### config.mk
export PLATFORM = asap7
export DESIGN_NAME = dsi_packet_arbiter
export DESIGN_NICKNAME = d
export VERILOG_FILES = /design/src/rtl/dsi_packet_arbiter_pkg.sv /design/src/rtl/dsi_packet_arbiter.sv
export SDC_FILE = /design/constraint.sdc
export NUM_CORES = 1
export LEC_CHECK = 0
export BUFFER_PORTS_ARGS = -buffer_cell BUFx4_ASAP7_75t_R
export CORE_ASPECT_RATIO = 0.75
export CORE_UTILIZATION = 45
export CORNER = BC
export CTS_BUF_LIST = BUFx8_ASAP7_75t_R
export CTS_CLUSTER_DIAMETER = 40
export DETAILED_ROUTE_END_ITERATION = 16
export PLACE_DENSITY = 0.91
export SYNTH_ARGS = -nofsm -noshare
export SYNTH_HDL_FRONTEND = slang
export SYNTH_SLANG_ARGS = --single-unit
### constraint.sdc
# times in ps, capacitances in fF
create_clock -name clk_i -period 285 [get_ports clk_i]
set_clock_uncertainty 5 [all_clocks]
set_input_delay 28.5 -clock clk_i [delete_from_list [all_inputs] [get_ports clk_i]]
set_output_delay 28.5 -clock clk_i [all_outputs]
set_load 5 [all_outputs]
### src/rtl/dsi_packet_arbiter_pkg.sv
// Shared types and constants for the DSI packet arbiter: arbiter state
// encoding, DCS data types and the payload beat geometry.
package dsi_packet_arbiter_pkg;

    typedef enum logic [2:0] {
        ARB_IDLE     = 3'd0,
        ARB_TG       = 3'd1,
        ARB_CMD_HDR  = 3'd2,
        ARB_CMD_PAY  = 3'd3,
        ARB_CMD_DONE = 3'd4
    } arb_state_t;

    localparam logic [5:0] PTYPE_DCS_SHORT_WRITE = 6'h05;
    localparam logic [5:0] PTYPE_DCS_LONG_WRITE  = 6'h39;

    // Payload bytes carried by one beat: three bytes (RGB888) per pixel lane.
    function automatic logic [15:0] bytes_per_beat(input int unsigned ppc);
        return 16'(3 * ppc);
    endfunction

endpackage

### src/rtl/dsi_packet_arbiter.sv
// Shares the DSI packet assembler between the video timing generator (always
// preferred) and the host command path, locking each packet until consumed.
module dsi_packet_arbiter
    import dsi_packet_arbiter_pkg::*;
#(
    parameter int unsigned g_pixels_per_clock = 1
) (
    input  logic                              clk_i,
    input  logic                              rst_n_i,
    input  logic                              tg_req_i,
    input  logic                              tg_islong_i,
    input  logic [5:0]                        tg_type_i,
    input  logic [15:0]                       tg_wcount_i,
    input  logic [15:0]                       tg_command_i,
    input  logic [24*g_pixels_per_clock-1:0]  tg_payload_i,
    input  logic                              tg_last_i,
    output logic                              tg_dreq_o,
    output logic                              tg_stall_o,
    input  logic                              cmd_req_i,
    input  logic                              cmd_islong_i,
    input  logic [5:0]                        cmd_type_i,
    input  logic [15:0]                       cmd_wcount_i,
    input  logic [15:0]                       cmd_command_i,
    input  logic [24*g_pixels_per_clock-1:0]  cmd_payload_i,
    input  logic                              cmd_last_i,
    output logic                              cmd_dreq_o,
    output logic                              cmd_done_o,
    output logic [15:0]                       cmd_count_o,
    output logic                              p_req_o,
    output logic                              p_islong_o,
    output logic [5:0]                        p_type_o,
    output logic [15:0]                       p_wcount_o,
    output logic [15:0]                       p_command_o,
    output logic [24*g_pixels_per_clock-1:0]  p_payload_o,
    output logic                              p_last_o,
    input  logic                              p_dreq_i
);

    localparam logic [15:0] BPB = bytes_per_beat(g_pixels_per_clock);

    arb_state_t  r_state;
    arb_state_t  w_next_state;
    logic [15:0] r_remaining;
    logic [15:0] r_cmd_count;

    logic w_sel_tg;
    logic w_sel_cmd;
    logic w_in_done;
    logic w_hdr_has_payload;
    logic w_pay_last;

    assign w_sel_tg          = (r_state == ARB_TG);
    assign w_sel_cmd         = (r_state == ARB_CMD_HDR) || (r_state == ARB_CMD_PAY);
    assign w_in_done         = (r_state == ARB_CMD_DONE);
    assign w_hdr_has_payload = cmd_islong_i && (cmd_wcount_i != 16'd0);
    assign w_pay_last        = (r_remaining <= BPB);

    // NOTE: every output of a combinational block gets a default before the
    // case, otherwise an unassigned path infers a latch.
    always_comb begin
        w_next_state = r_state;
        case (r_state)
            ARB_IDLE: begin
                if (tg_req_i)
                    w_next_state = ARB_TG;
                else if (cmd_req_i)
                    w_next_state = ARB_CMD_HDR;
            end
            ARB_TG: begin
                if (!tg_req_i)
                    w_next_state = ARB_IDLE;
            end
            ARB_CMD_HDR: begin
                // An accepted header commits the packet even if the source drops req.
                if (p_dreq_i)
                    w_next_state = w_hdr_has_payload ? ARB_CMD_PAY : ARB_CMD_DONE;
                else if (!cmd_req_i)
                    w_next_state = ARB_IDLE;
            end
            ARB_CMD_PAY: begin
                if (p_dreq_i && w_pay_last)
                    w_next_state = ARB_CMD_DONE;
            end
            ARB_CMD_DONE: w_next_state = ARB_IDLE;
            default:      w_next_state = ARB_IDLE;
        endcase
    end

    // NOTE: sequential state uses non-blocking assignments so every register
    // samples the pre-edge values regardless of statement order.
    always_ff @(posedge clk_i) begin
        if (!rst_n_i)
            r_state <= ARB_IDLE;
        else
            r_state <= w_next_state;
    end

    always_ff @(posedge clk_i) begin
        if (!rst_n_i) begin
            r_remaining <= 16'd0;
            r_cmd_count <= 16'd0;
        end else begin
            if ((r_state == ARB_CMD_HDR) && p_dreq_i && w_hdr_has_payload)
                r_remaining <= cmd_wcount_i;
            else if ((r_state == ARB_CMD_PAY) && p_dreq_i)
                r_remaining <= w_pay_last ? 16'd0 : (r_remaining - BPB);
            if (w_in_done)
                r_cmd_count <= r_cmd_count + 16'd1;
        end
    end

    // Zero-latency mux on registered state keeps TG's same-cycle handshake.
    always_comb begin
        p_req_o     = 1'b0;
        p_islong_o  = 1'b0;
        p_type_o    = '0;
        p_wcount_o  = '0;
        p_command_o = '0;
        p_payload_o = '0;
        p_last_o    = 1'b0;
        if (w_sel_tg) begin
            p_req_o     = tg_req_i;
            p_islong_o  = tg_islong_i;
            p_type_o    = tg_type_i;
            p_wcount_o  = tg_wcount_i;
            p_command_o = tg_command_i;
            p_payload_o = tg_payload_i;
            p_last_o    = tg_last_i;
        end else if (w_sel_cmd) begin
            p_req_o     = 1'b1;
            p_islong_o  = cmd_islong_i;
            p_type_o    = cmd_type_i;
            p_wcount_o  = cmd_wcount_i;
            p_command_o = cmd_command_i;
            p_payload_o = cmd_payload_i;
            p_last_o    = cmd_last_i;
        end
    end

    assign tg_dreq_o   = p_dreq_i & w_sel_tg;
    assign cmd_dreq_o  = p_dreq_i & w_sel_cmd;
    assign cmd_done_o  = w_in_done;
    assign tg_stall_o  = tg_req_i & (w_sel_cmd | w_in_done);
    assign cmd_count_o = r_cmd_count;

endmodule

After elaboration in Yosys (flattened, before gate mapping)
Cells that the tools add are included.
{ "classes": {"bitwise_logic": 4, "addsub": 2, "eq_ne": 8, "muxes": 25, "reduce_logical": 10, "order_cmp": 1} }
{ "ops": {"columns": ["cell", "n"], "rows": [
  ["16-bit two-way mux", 7],
  ["24-bit two-way mux", 2],
  ["3-bit two-way mux", 7],
  ["16-bit by 1-bit adder with 16-bit output (second input constant)", 1],
  ["16-bit by 2-bit less-or-equal comparator with 1-bit output (second input constant)", 1],
  ["16-bit nonzero test", 1],
  ["16-bit by 2-bit subtractor with 16-bit output (second input constant)", 1],
  ["6-bit two-way mux", 2],
  ["3-bit one-hot mux with 4 select lines", 1],
  ["3-bit by 2-bit == test with 1-bit output (second input constant)", 2],
  ["1-bit two-way mux", 6],
  ["3-bit != test (second input constant)", 2],
  ["1-bit logical AND", 5],
  ["2-bit != test (second input constant)", 2],
  ["4-bit AND reduction", 1],
  ["1-bit AND", 3],
  ["3-bit by 1-bit == test with 1-bit output (second input constant)", 1],
  ["3-bit == test (second input constant)", 1],
  ["3-bit logical NOT", 1],
  ["2-bit nonzero test", 1],
  ["1-bit logical OR", 1],
  ["1-bit bitwise OR", 1]
]} }
{ "word_totals": {"out_inout_bits": 85, "inputBits": 133, "elab_cells": 53, "register_bits": 35} }

Logic depth before layout (Yosys ltp)
Gate-level depths: netlist of the first run.
{ "depth": {"ltp_word": 5, "depth_mapped": 7, "ltp_nobuf": 5} }

Worst setup path after synthesis of the first run
No wires, ideal clock.
{ "synth_timing": {"path_kind": "register to register", "from": "register r_cmd_count[1] (netlist: cmd_count_o[1])", "to": "register r_cmd_count[13] (netlist: cmd_count_o[13])", "slack_ps": 78.0, "arrival_time_ps": 186.8, "path_buffers": 1, "path_stages_with_launch": 7, "setup_ps": 15.2, "required_ps": 264.8, "synth_period_minus_slack_ps": 207.0, "path_cell_list": "DFFHQNx1 > OR3x1 > OR4x1 > BUFx3 > OR5x1 > OAI21x1 > AND3x2"} }
{ "synth_between": {"elab_chain_len": 1} }
{ "synth_lines": {"columns": ["element", "line_no", "source"], "rows": [
  ["start, declared", "dsi_packet_arbiter.sv:44", "logic [15:0] r_cmd_count;"],
  ["start signal, assigned", "dsi_packet_arbiter.sv:108", "r_cmd_count <= r_cmd_count + 16'd1;"],
  ["16-bit by 1-bit adder with 16-bit output", "dsi_packet_arbiter.sv:108", null]
]} }
Every way passes these cells.
A chain may end at the register's enable or synchronous reset.

Worst setup path after layout of the first run
{ "layout_timing": {"from": "register r_state[0]", "to": "output p_type_o[0]"} }
{ "layout_between": {"elab_chain_len": 4, "elab_cells_between_ends": 6, "classes_between": "eq/ne: 3; mux: 2; reduce/logical: 1"} }
{ "layout_lines": {"columns": ["element", "line_no", "source"], "rows": [
  ["start, declared", "dsi_packet_arbiter.sv:41", "arb_state_t r_state;"],
  ["start signal, assigned", "dsi_packet_arbiter.sv:95", "r_state <= w_next_state;"],
  ["3-bit by 2-bit == test with 1-bit output", "dsi_packet_arbiter.sv:53", "assign w_sel_cmd = (r_state == ARB_CMD_HDR) || (r_state == ARB_CMD_PAY);"],
  ["1-bit logical OR", "dsi_packet_arbiter.sv:53", null],
  ["6-bit two-way mux", "dsi_packet_arbiter.sv:129", "end else if (w_sel_cmd) begin"],
  ["6-bit two-way mux *", "dsi_packet_arbiter.sv:121", "if (w_sel_tg) begin"],
  ["end, declared", "dsi_packet_arbiter.sv:31", "output logic [5:0] p_type_o,"]
]} }
Every way passes the cells marked *; elsewhere a longest branch is shown, timed or not.

==> reports/metrics.sh, run 1 <==
OUTCOME='complete, no violations'
CRIT_REQUIRED_PS=252
PORT-BUFFER-COUNT=217
CORE-AREA_UM2=88.35
POSTCTSSETUPREPAIRBUFS=0
SYNTH.TOP_CELLS.BY_AREA='DFFHQNx1, AO32x1, AND3x1'
DATA_ARRIVAL_TIME_AT_THE_WORST_SLACK_ENDPOINT_PS=232
GP_CONGESTION=0.5972
POST-ROUTE-CELL-AREA_UM2=63.31
DETAILEDROUTE.FIRSTPASSITERATIONCOUNT=4
CTS_HTREE_LEVELS=2
LARGEST_NET_DEGREE_AT_THE_START_OF_GLOBAL_ROUTING=69
MAX_FREQ_GHz=3.771
CRIT-REG2REG-LAUNCH='r_state[1]'
CTS_MAX_PATH_BUFFERS=2
FIN_SETUP_TNS_PS=0
WORST-R2R-CELL-COUNT=7
SYNTH-SEQ-AREA-SHARE_PCT=25.10
HOLD_DEPTH=3
NUM_VIAS=4756
NNETSFINAL=666
FINAL_ANTENNA_NET_COUNT=0
GLOBAL_ROUTE.OVERFLOW_TOTAL=0
FINAL_LAYOUT_SIZE_SUFFIX_GT1_SHARE_PCT=53.75
SYNTH_AREA_UM2=40.66
WORST_PATH_SETUP_SLACK_AFTER_ROUTING_PS=19.81
WARNINGS_SYNTHESIS=1
SLEW_VIOLATIONS=0
IR_DROP_mV=14.42
WORST_HOLD_PATH_TYPE='in -> reg'
NETLIST-CELL-TYPE-COUNT=34
P_LEAK_nW=43.15
RELSLEWSLACK_PCT=73.98
SYN-NUM-NETS=472
MIN_FROM='cmd_wcount_i[15]'
ROUTEDLENGTHM2_UM=448
SYNTHESIZED_FLOP_AND_LATCH_TOTAL=35
MAX_CAP_VIOL_COUNT=0
POSTPLACECELLAREA_UM2=62.20
HOLD-WORST-SLACK_PS=10.40
GRT_PASS1_VIAS=4310
POST_CTS_HOLD_BUFFER_COUNT=0
M3WIRELENGTH_UM=684
FIRST_PASS_GRT_WIRE_LENGTH_UM=2209
DRC=0
CTS_REPAIR_RESIZE_COUNT=0
FIN_CRIT_PS=265.2
WORST-R2R-SETUP-SLACK_PS=60
CLK_ROOT_BUFFER_CELL='BUFx8'
DIEWIDTH_UM=12.98
POST-SYNTH-TOP-COUNT-CELL='AO32x1'
DESIGN.DIE.AREA_UM2=132.8
SYN_AREA_PER_CELL_UM2=0.1200
IOPINCOUNT=218
SYNTH-ASYNC-RESET-RATIO_PCT=0
SYNTH.LARGEST_AREA_CELL='DFFHQNx1'
NUMBER_OF_CTS_INSERTED_BUFFERS=5
WHS_ENDPOINT='r_remaining[15]'
CTS.CLK_SLEW.WORST_PATHS_PS=12
TIMING.FINAL.HOLD_VIOLATIONS=0
CHIPHEIGHT_UM=10.23
FLOORPLAN.INITIALDENSITY_PCT=46.02
POST_SYNTH_MOST_FREQUENT_CELLS='AO32x1, DFFHQNx1, INVx1'
POST_DRT_VIA_CELL_RATIO=8.007
ROWS=30
ANTENNA_DIODE_INSTANCE_COUNT=0
SETUP_VIOL=0
YOSYS.AREA.TOP_TYPE_SHARE_PCT=25.10
FINALWIRELENGTH_UM=1488
CTS.SINK_COUNT=35
DETAILROUTE.WIRELENGTH.M4_UM=234
SYNTH_CELLS=339
POSTSYNTH.TOPFLOPCELL='DFFHQNx1'
CRITPATHKIND='reg -> out'
RSZ_0062_RAISED_AFTER_GLOBAL_ROUTING='no'
CLK_LATENCY_PS=37
DP_SLACK_PS=46.07
WORSTREG2REGEND='r_remaining[12]'
PLACE_INST=586
TRITONCTS='built'
WORST_SLEW_PIN_SLEW_PS=83.25
GRT_USAGE_PCT=13.28
POWERDENSITY_nW_PER_UM2=23160
FINALNONFILLERCELLS=594
DETAIL_ROUTE.ITER0.VIOLATIONS=136
PATH_MAX_FANOUT=66
AREA.GROWTH.SYNTH_TO_FINAL_PCT=55.68
TIMING.CRITICAL_PATH.TO_TYPE='output port'
HPWL_UM=1182
FILLCELLCOUNT=466
TYPE_OF_ELEMENT_LAUNCHING_THE_CRITICAL_PATH='register'
POST_DRT_WL_PER_CELL_UM=2.505
FINAL.PERIOD_UTILIZATION_PCT=93.05
## kinds of logic after synthesis
logic type,share of synthesized area [%]
flops,25.10
xor+xnor,4.374
compound gates,35.25
simple gates,24.99
buf+inv,10.29
## cells in the final DEF, fill, tap and decap left out, types with 2 or more instances in the layout
cell type  count
BUFx6f         2
BUFx8          5
OR3x1         11
OAI21x1        9
BUFx3          3
DFFHQNx1      35
INVx1         29
AOI21x1        2
AND4x2         2
AND4x1         7
AND2x2        16
NAND2x1       13
OR5x1          5
OR4x1          6
AO22x1         5
BUFx4        217
OA21x2         8
AO221x1        4
NOR2x1        13
OR2x2          5
AO22x2         4
AO32x1        74
AND3x1        25
AND5x1         2
XNOR2x2       10
OA211x2        7
OA31x2         2
AO21x1         4
## where the power goes
part	switching [mW]	internal [mW]	leakage, nW
Combinational	0.555	0.505	36.5
Clock	0.0751	0.0851	0.924
Sequential	0.0276	0.217	5.76
Total	0.658	0.808	43.2
## state kept, by name, summed over array words and instances, names as in the netlist
name,cells
r_remaining,16
cmd_count_o,16
r_state,3
## worst max path at each step
stage / from / to
after CTS: r_state[0] / p_type_o[0]
after global routing: r_state[0] / p_type_o[0]
final: r_state[0] / p_type_o[0]
after global placement: cmd_wcount_i[11] / r_remaining[11]
after detailed placement: cmd_wcount_i[11] / r_remaining[11]
after floorplan: cmd_count_o[1] / cmd_count_o[13]
## worst max-delay path: stages, from the launching register on
cell	delay (ps)
DFFHQNx1	53
INVx1	22
AND3x1	24
BUFx6f	26
AO32x1	31
BUFx4	23
## layer usage
metal,up-vias,part of all wire (%),track usage [%]
M7,-,0,0
M6,0,0,0
M5,0,8.1,6.448
M4,158,16,7.779
M3,497,46,24.87
M2,2377,30,26.33
M1,1724,-,-
## stage by stage
step                      power [mW]  util (%)
final                          1.466     71.65
after detailed placement       1.305     70.40
after global routing           1.498     71.65
after global placement         1.296     70.40
after floorplan               0.9609         -
after CTS                      1.462     71.65
## final cells by class
cell class	instances	area [µm²]	area share (%)
tap	60	1.750	2.764
timing repair buffer	222	22.70	35.86
inverter	29	1.268	2.004
sequential	35	10.21	16.12
multi-input combinational	240	26.27	41.50
clock buffer	5	0.8748	1.382
clock inverter	3	0.2333	0.3685
Power figures use the tool's default switching activity.
==> inputs of run 2 (changes only) <==
--- a/config.mk
+++ b/config.mk
@@ -12,7 +12,7 @@
 export CTS_BUF_LIST = BUFx8_ASAP7_75t_R
 export CTS_CLUSTER_DIAMETER = 40
 export DETAILED_ROUTE_END_ITERATION = 16
-export PLACE_DENSITY = 0.91
+export PLACE_DENSITY = 0.86
 export SYNTH_ARGS = -nofsm -noshare
 export SYNTH_HDL_FRONTEND = slang
 export SYNTH_SLANG_ARGS = --single-unit
==> constraint.sdc (replaced) <==
# times in ps, capacitances in fF
create_clock -name clk_i -period 285 [get_ports clk_i]
set_clock_uncertainty 5 [all_clocks]
set_input_delay 42.75 -clock clk_i [delete_from_list [all_inputs] [get_ports clk_i]]
set_output_delay 42.75 -clock clk_i [all_outputs]
set_load 5 [all_outputs]
==> reports/metrics.sh, run 2 (synthesis gave the netlist of run 1 again) <==
FIN_SETUP_TNS_PS=0  # unchanged
DETAILEDROUTE.FIRSTPASSITERATIONCOUNT=4  # unchanged
NUMBER_OF_CTS_INSERTED_BUFFERS=5  # unchanged
DETAILROUTE.WIRELENGTH.M4_UM=254  # was 234 µm
RSZ_0062_RAISED_AFTER_GLOBAL_ROUTING='no'  # unchanged
IR_DROP_mV=13.35  # was 14.42 mV
POST_DRT_VIA_CELL_RATIO=8.143  # was 8.007
FINALWIRELENGTH_UM=1515  # was 1488 µm
NNETSFINAL=667  # was 666
SETUP_VIOL=0  # unchanged
P_LEAK_nW=43.10  # was 43.15 nW
LARGEST_NET_DEGREE_AT_THE_START_OF_GLOBAL_ROUTING=67  # was 69
PORT-BUFFER-COUNT=217  # unchanged
WORST_HOLD_PATH_TYPE='in -> reg'  # unchanged
DRC=0  # unchanged
WORST_SLEW_PIN_SLEW_PS=83.51  # was 83.25 ps
WORST_PATH_SETUP_SLACK_AFTER_ROUTING_PS=4.418  # was 19.81 ps
MOST-COMMON-LAYOUT-CELLS='BUFx4, AO32x1, DFFHQNx1'  # unchanged
CLK_ROOT_BUFFER_CELL='BUFx8'  # unchanged
POST_DRT_WL_PER_CELL_UM=2.546  # was 2.505 µm
FINAL.PERIOD_UTILIZATION_PCT=98.45  # was 93.05%
CTS_MAX_PATH_BUFFERS=2  # unchanged
MAX_CAP_VIOL_COUNT=0  # unchanged
HPWL_UM=1230  # was 1182 µm
M3WIRELENGTH_UM=670  # was 684 µm
IOPINCOUNT=218  # unchanged
POWERDENSITY_nW_PER_UM2=23110  # was 23160 nW/µm²
LAYOUT_COMMONEST_CELL='BUFx4'  # unchanged
P_INT_mW=0.8069  # was 0.8078 mW
GRT_PASS1_VIAS=4469  # was 4310
ROUTEDLENGTHM2_UM=434  # was 448 µm
SLEW_VIOLATIONS=0  # unchanged
CLK_LATENCY_PS=37  # about the same
RELSLEWSLACK_PCT=73.90  # was 73.98%
CTS_HTREE_LEVELS=2  # unchanged
CTS.SINK_COUNT=35  # unchanged
TYPE_OF_ELEMENT_LAUNCHING_THE_CRITICAL_PATH='register'  # unchanged
FINAL_LAYOUT_SIZE_SUFFIX_GT1_SHARE_PCT=53.64  # was 53.75%
PATH_MAX_FANOUT=66  # unchanged
FIN_CRIT_PS=280.6  # was 265.2 ps
GRT_USAGE_PCT=13.42  # was 13.28%
POSTCTSSETUPREPAIRBUFS=0  # unchanged
ANTENNA_DIODE_INSTANCE_COUNT=0  # unchanged
CRITPATHKIND='reg -> out'  # unchanged
GP_CONGESTION=0.6043  # was 0.5972
TIMING.FINAL.HOLD_VIOLATIONS=0  # unchanged
MAX_FREQ_GHz=3.564  # was 3.771 GHz
CTS_REPAIR_RESIZE_COUNT=0  # unchanged
CTS.CLK_SLEW.WORST_PATHS_PS=12  # about the same
DP_SLACK_PS=33.53  # was 46.07 ps
FINALNONFILLERCELLS=595  # was 594
OUTCOME='complete, no violations'  # unchanged
POWER_SWITCHING_SHARE_PCT=44.84  # was 44.89%
PLACE_INST=587  # was 586
POST_CTS_HOLD_BUFFER_COUNT=0  # unchanged
TRITONCTS='built'  # unchanged
SEQUENTIALPOWERSHARE_PCT=16.8  # was 16.7%
FINAL_ANTENNA_NET_COUNT=0  # unchanged
GLOBAL_ROUTE.OVERFLOW_TOTAL=0  # unchanged
NUM_VIAS=4845  # was 4756
FLOORPLAN.INITIALDENSITY_PCT=46.02  # unchanged
TIMING.CRITICAL_PATH.TO_TYPE='output port'  # unchanged
DESIGN.DIE.AREA_UM2=132.8  # unchanged
CHIPHEIGHT_UM=10.23  # unchanged
POWER_FRAC_CLOCK_PCT=10.6  # was 10.9%
ROWS=30  # unchanged
FIRST_PASS_GRT_WIRE_LENGTH_UM=2233  # was 2209 µm
CRIT_REQUIRED_PS=237  # was 252 ps
DATA_ARRIVAL_TIME_AT_THE_WORST_SLACK_ENDPOINT_PS=233  # was 232 ps
AREA.GROWTH.SYNTH_TO_FINAL_PCT=55.65  # was 55.68%
DIEWIDTH_UM=12.98  # unchanged
CORE-AREA_UM2=88.35  # unchanged
DETAIL_ROUTE.ITER0.VIOLATIONS=129  # was 136
POWER.SWITCHING_mW=0.6559  # was 0.6581 mW
COMB_POWER_SHARE_PCT=72.7  # was 72.4%
run 2: worst max-delay path, cell delays in order (launching register included):
cell and delay, ps:
DFFHQNx1 55, INVx1 20, AND3x1 18, BUFx6f 23, AO32x1 39, BUFx4 23
run 2: worst paths after layout:
kind	start	endpoint	slack, ps	cells after the start
max reg2reg	r_state[1]	r_remaining[5]	52	6
max	r_state[0]	p_wcount_o[15]	4	5
min reg2reg	r_remaining[15]	r_remaining[15]	41	2
min	cmd_wcount_i[15]	r_remaining[15]	27	3
run 2: area by class of cell:
| cell class | count | area, µm² |
|---|---|---|
| Inverter | 29 | 1.268 |
| Multi-Input combinational cell | 240 | 26.27 |
| Fill cell | 475 | 25.06 |
| Sequential cell | 35 | 10.21 |
| Clock inverter | 3 | 0.1895 |
| Timing Repair Buffer | 223 | 22.73 |
| Tap cell | 60 | 1.750 |
| Clock buffer | 5 | 0.8748 |
run 2: per-stage QoR:
stage	power [mW]	hold WS, ps	utilization, %	cell area (µm²)
6_report	1.463	27.07	71.63	63.29
5_1_grt	1.494	26.34	71.63	63.29
4_1_cts	1.459	26.31	71.63	63.29
3_5_place_dp	1.308	39.78	70.43	62.23
3_3_place_gp	1.300	39.39	70.43	62.23
2_1_floorplan	0.9609	38.42	-	40.66
run 2: power groups by stage:
stage,sequential (mW),combinational [mW],clock (mW)
3_3_place_gp,0.250,1.05,0
5_1_grt,0.247,1.09,0.161
4_1_cts,0.245,1.06,0.155
3_5_place_dp,0.251,1.06,0
6_report,0.246,1.06,0.154
2_1_floorplan,0.241,0.720,0
run 2: routing by layer:
metal | part of all wire, % | GRT usage (%)
M7 | 0 | 0
M6 | 0 | 0
M4 | 17 | 7.870
M3 | 44 | 24.29
M5 | 10 | 7.680
M2 | 29 | 26.56
==> inputs of run 3 (changes only) <==
--- a/config.mk
+++ b/config.mk
@@ -13,6 +13,7 @@
 export CTS_CLUSTER_DIAMETER = 40
 export DETAILED_ROUTE_END_ITERATION = 16
 export PLACE_DENSITY = 0.86
+export RECOVER_POWER = 25
 export SYNTH_ARGS = -nofsm -noshare
 export SYNTH_HDL_FRONTEND = slang
 export SYNTH_SLANG_ARGS = --single-unit
==> reports/metrics.sh, run 3 (synthesis gave the netlist of run 1 again) <==
FINAL.PERIOD_UTILIZATION_PCT=100.1  # was 98.45%
CRITICAL_PATH.MAX_STAGE_DELAY_PS=55  # about the same
FIN_CRIT_PS=285.2  # was 280.6 ps
DRC=0  # unchanged
POSTPLACECELLAREA_UM2=62.23  # unchanged
FINAL_LAYOUT_SIZE_SUFFIX_GT1_SHARE_PCT=53.64  # unchanged
IR_DROP_mV=13.39  # was 13.35 mV
WORST_HOLD_PATH_TYPE='in -> reg'  # unchanged
POST_DRT_WL_PER_CELL_UM=2.548  # was 2.546 µm
POST_DRT_VIA_CELL_RATIO=8.084  # was 8.143
CTS_MAX_PATH_BUFFERS=2  # unchanged
TIMING.CRITICAL_PATH.TO_TYPE='output port'  # unchanged
POWERDENSITY_nW_PER_UM2=23140  # was 23110 nW/µm²
FAILED_CHECKS='setup timing'
PATH_MAX_FANOUT=66  # unchanged
GP_CONGESTION=0.6043  # unchanged
RELSLEWSLACK_PCT=72.72  # was 73.90%
CTS_HTREE_LEVELS=2  # unchanged
OUTCOME='finished with violations'  # was complete, no violations
TIMING.FINAL.HOLD_VIOLATIONS=0  # unchanged
TRITONCTS='built'  # unchanged
MAX_FREQ_GHz=3.507  # was 3.564 GHz
RSZ_0062_RAISED_AFTER_GLOBAL_ROUTING='no'  # unchanged
IOPINCOUNT=218  # unchanged
FIN_SETUP_TNS_PS=-0.1747  # was 0 ps
WORSTREG2REGEND='r_remaining[5]'  # unchanged
WORST-R2R-SETUP-SLACK_PS=52  # about the same
SETUP_VIOL=1  # was 0
NUMBER_OF_CTS_INSERTED_BUFFERS=5  # unchanged
GLOBAL_ROUTE.OVERFLOW_TOTAL=0  # unchanged
REPORT.POWER.TOTAL_mW=1.464  # was 1.463 mW
DETAILEDROUTE.FIRSTPASSITERATIONCOUNT=4  # unchanged
DETAIL_ROUTE.ITER0.VIOLATIONS=135  # was 129
WORST_PATH_DOMINANT_CELL_FAMILY='buffers and inverters'  # unchanged
NNETSFINAL=667  # unchanged
DESIGN.DIE.AREA_UM2=132.8  # unchanged
CHIPHEIGHT_UM=10.23  # unchanged
WORST-R2R-CELL-COUNT=6  # unchanged
GRT_USAGE_PCT=13.42  # unchanged
MAX_CAP_VIOL_COUNT=0  # unchanged
POST_LAYOUT_UTIL_PCT=71.62  # was 71.63%
FINAL_ANTENNA_NET_COUNT=0  # unchanged
LAYOUT_COMMONEST_CELL='BUFx4'  # unchanged
CRITPATHKIND='reg -> out'  # unchanged
CRIT_REQUIRED_PS=237  # about the same
MIN_FROM='cmd_wcount_i[15]'  # unchanged
HOLD_DEPTH=3  # unchanged
CLK_ROOT_BUFFER_CELL='BUFx8'  # unchanged
WORST_SLEW_PIN_SLEW_PS=87.30  # was 83.51 ps
NUM_VIAS=4810  # was 4845
CTS.CLK_SLEW.WORST_PATHS_PS=12  # about the same
POST-ROUTE-CELL-AREA_UM2=63.28  # was 63.29 µm²
CRIT_CHAIN='INVx1 > AND3x1 > BUFx6f > AO32x1 > BUFx4'  # unchanged
ROWS=30  # unchanged
CORE-AREA_UM2=88.35  # unchanged
CTS.SINK_COUNT=35  # unchanged
CPMAXSTAGEDELAYCELL='DFFHQNx1'  # unchanged
DIEWIDTH_UM=12.98  # unchanged
HPWL_UM=1230  # unchanged
FLOORPLAN.INITIALDENSITY_PCT=46.02  # unchanged
POST_CTS_HOLD_BUFFER_COUNT=0  # unchanged
FIRST_PASS_GRT_WIRE_LENGTH_UM=2233  # unchanged
FILLCELLCOUNT=476  # was 475
MOST-COMMON-LAYOUT-CELLS='BUFx4, AO32x1, DFFHQNx1'  # unchanged
CRITICAL_PATH.N_BUFFERS_INVERTERS=3  # unchanged
FINALWIRELENGTH_UM=1516  # was 1515 µm
CLK_LATENCY_PS=37  # about the same
PORT-BUFFER-COUNT=217  # unchanged
WHS_ENDPOINT='r_remaining[15]'  # unchanged
WORST_PATH_SETUP_SLACK_AFTER_ROUTING_PS=-0.1747  # was 4.418 ps
CTS_REPAIR_RESIZE_COUNT=0  # unchanged
DATA_ARRIVAL_TIME_AT_THE_WORST_SLACK_ENDPOINT_PS=237  # was 233 ps
LARGEST_NET_DEGREE_AT_THE_START_OF_GLOBAL_ROUTING=67  # unchanged
CRIT-REG2REG-LAUNCH='r_state[1]'  # unchanged
P_LEAK_nW=43.06  # was 43.10 nW
TYPE_OF_ELEMENT_LAUNCHING_THE_CRITICAL_PATH='register'  # unchanged
ANTENNA_DIODE_INSTANCE_COUNT=0  # unchanged
SLEW_VIOLATIONS=0  # unchanged
POSTCTSSETUPREPAIRBUFS=0  # unchanged
AREA.GROWTH.SYNTH_TO_FINAL_PCT=55.61  # was 55.65%
GRT_PASS1_VIAS=4469  # unchanged
## run 3: worst max-delay path by stage
stage / endpoint / cells past startpoint / start / slack, ps
5_1_grt: p_wcount_o[5] / 5 / r_state[0] / 5
3_5_place_dp: r_remaining[11] / 6 / cmd_wcount_i[10] / 34
2_1_floorplan: p_command_o[0] / 5 / r_state[2] / 68
6_report: p_wcount_o[15] / 5 / r_state[0] / -0.2
4_1_cts: p_command_o[10] / 5 / r_state[0] / 19
3_3_place_gp: r_remaining[11] / 6 / cmd_wcount_i[10] / 35
## run 3: routing by layer
layer  wire length [µm]  GRT usage, %  vias to the layer above
M1                    -             -                     1726
M2                  432         26.56                     2385
M3                  672         24.29                      529
M4                  260         7.870                      170
M5                  151         7.680                        0
M6                    0             0                        0
M7                    0             0                        -
## run 3: worst min-delay path, delay by kind of cell
kind,cells,cell delay (ps)
simple gates,1,10
compound gates,1,8
buf+inv,1,17
## run 3: area by class of cell
type / instances / area (µm²) / area share (%)
Clock inverter: 3 / 0.1895 / 0.2995
Inverter: 29 / 1.268 / 2.005
Tap cell: 60 / 1.750 / 2.765
Sequential cell: 35 / 10.21 / 16.13
Timing Repair Buffer: 223 / 22.72 / 35.90
Clock buffer: 5 / 0.8748 / 1.382
Multi-Input combinational cell: 240 / 26.27 / 41.52
## run 3: through the flow
stage,hold WS [ps],cells,worst slack (ps)
CTS,26.31,595,19.44
detailed placement,39.78,587,33.53
global placement,39.39,587,34.51
global route,26.34,595,5.119
finish,26.97,595,-0.1747
floorplan,38.42,339,68.32
## run 3: report_power, final
group          leakage, nW  internal [mW]  switching [mW]
clock                0.875         0.0835          0.0711
combinational         36.4          0.506           0.558
sequential            5.76          0.217          0.0281
total                 43.1          0.807           0.657
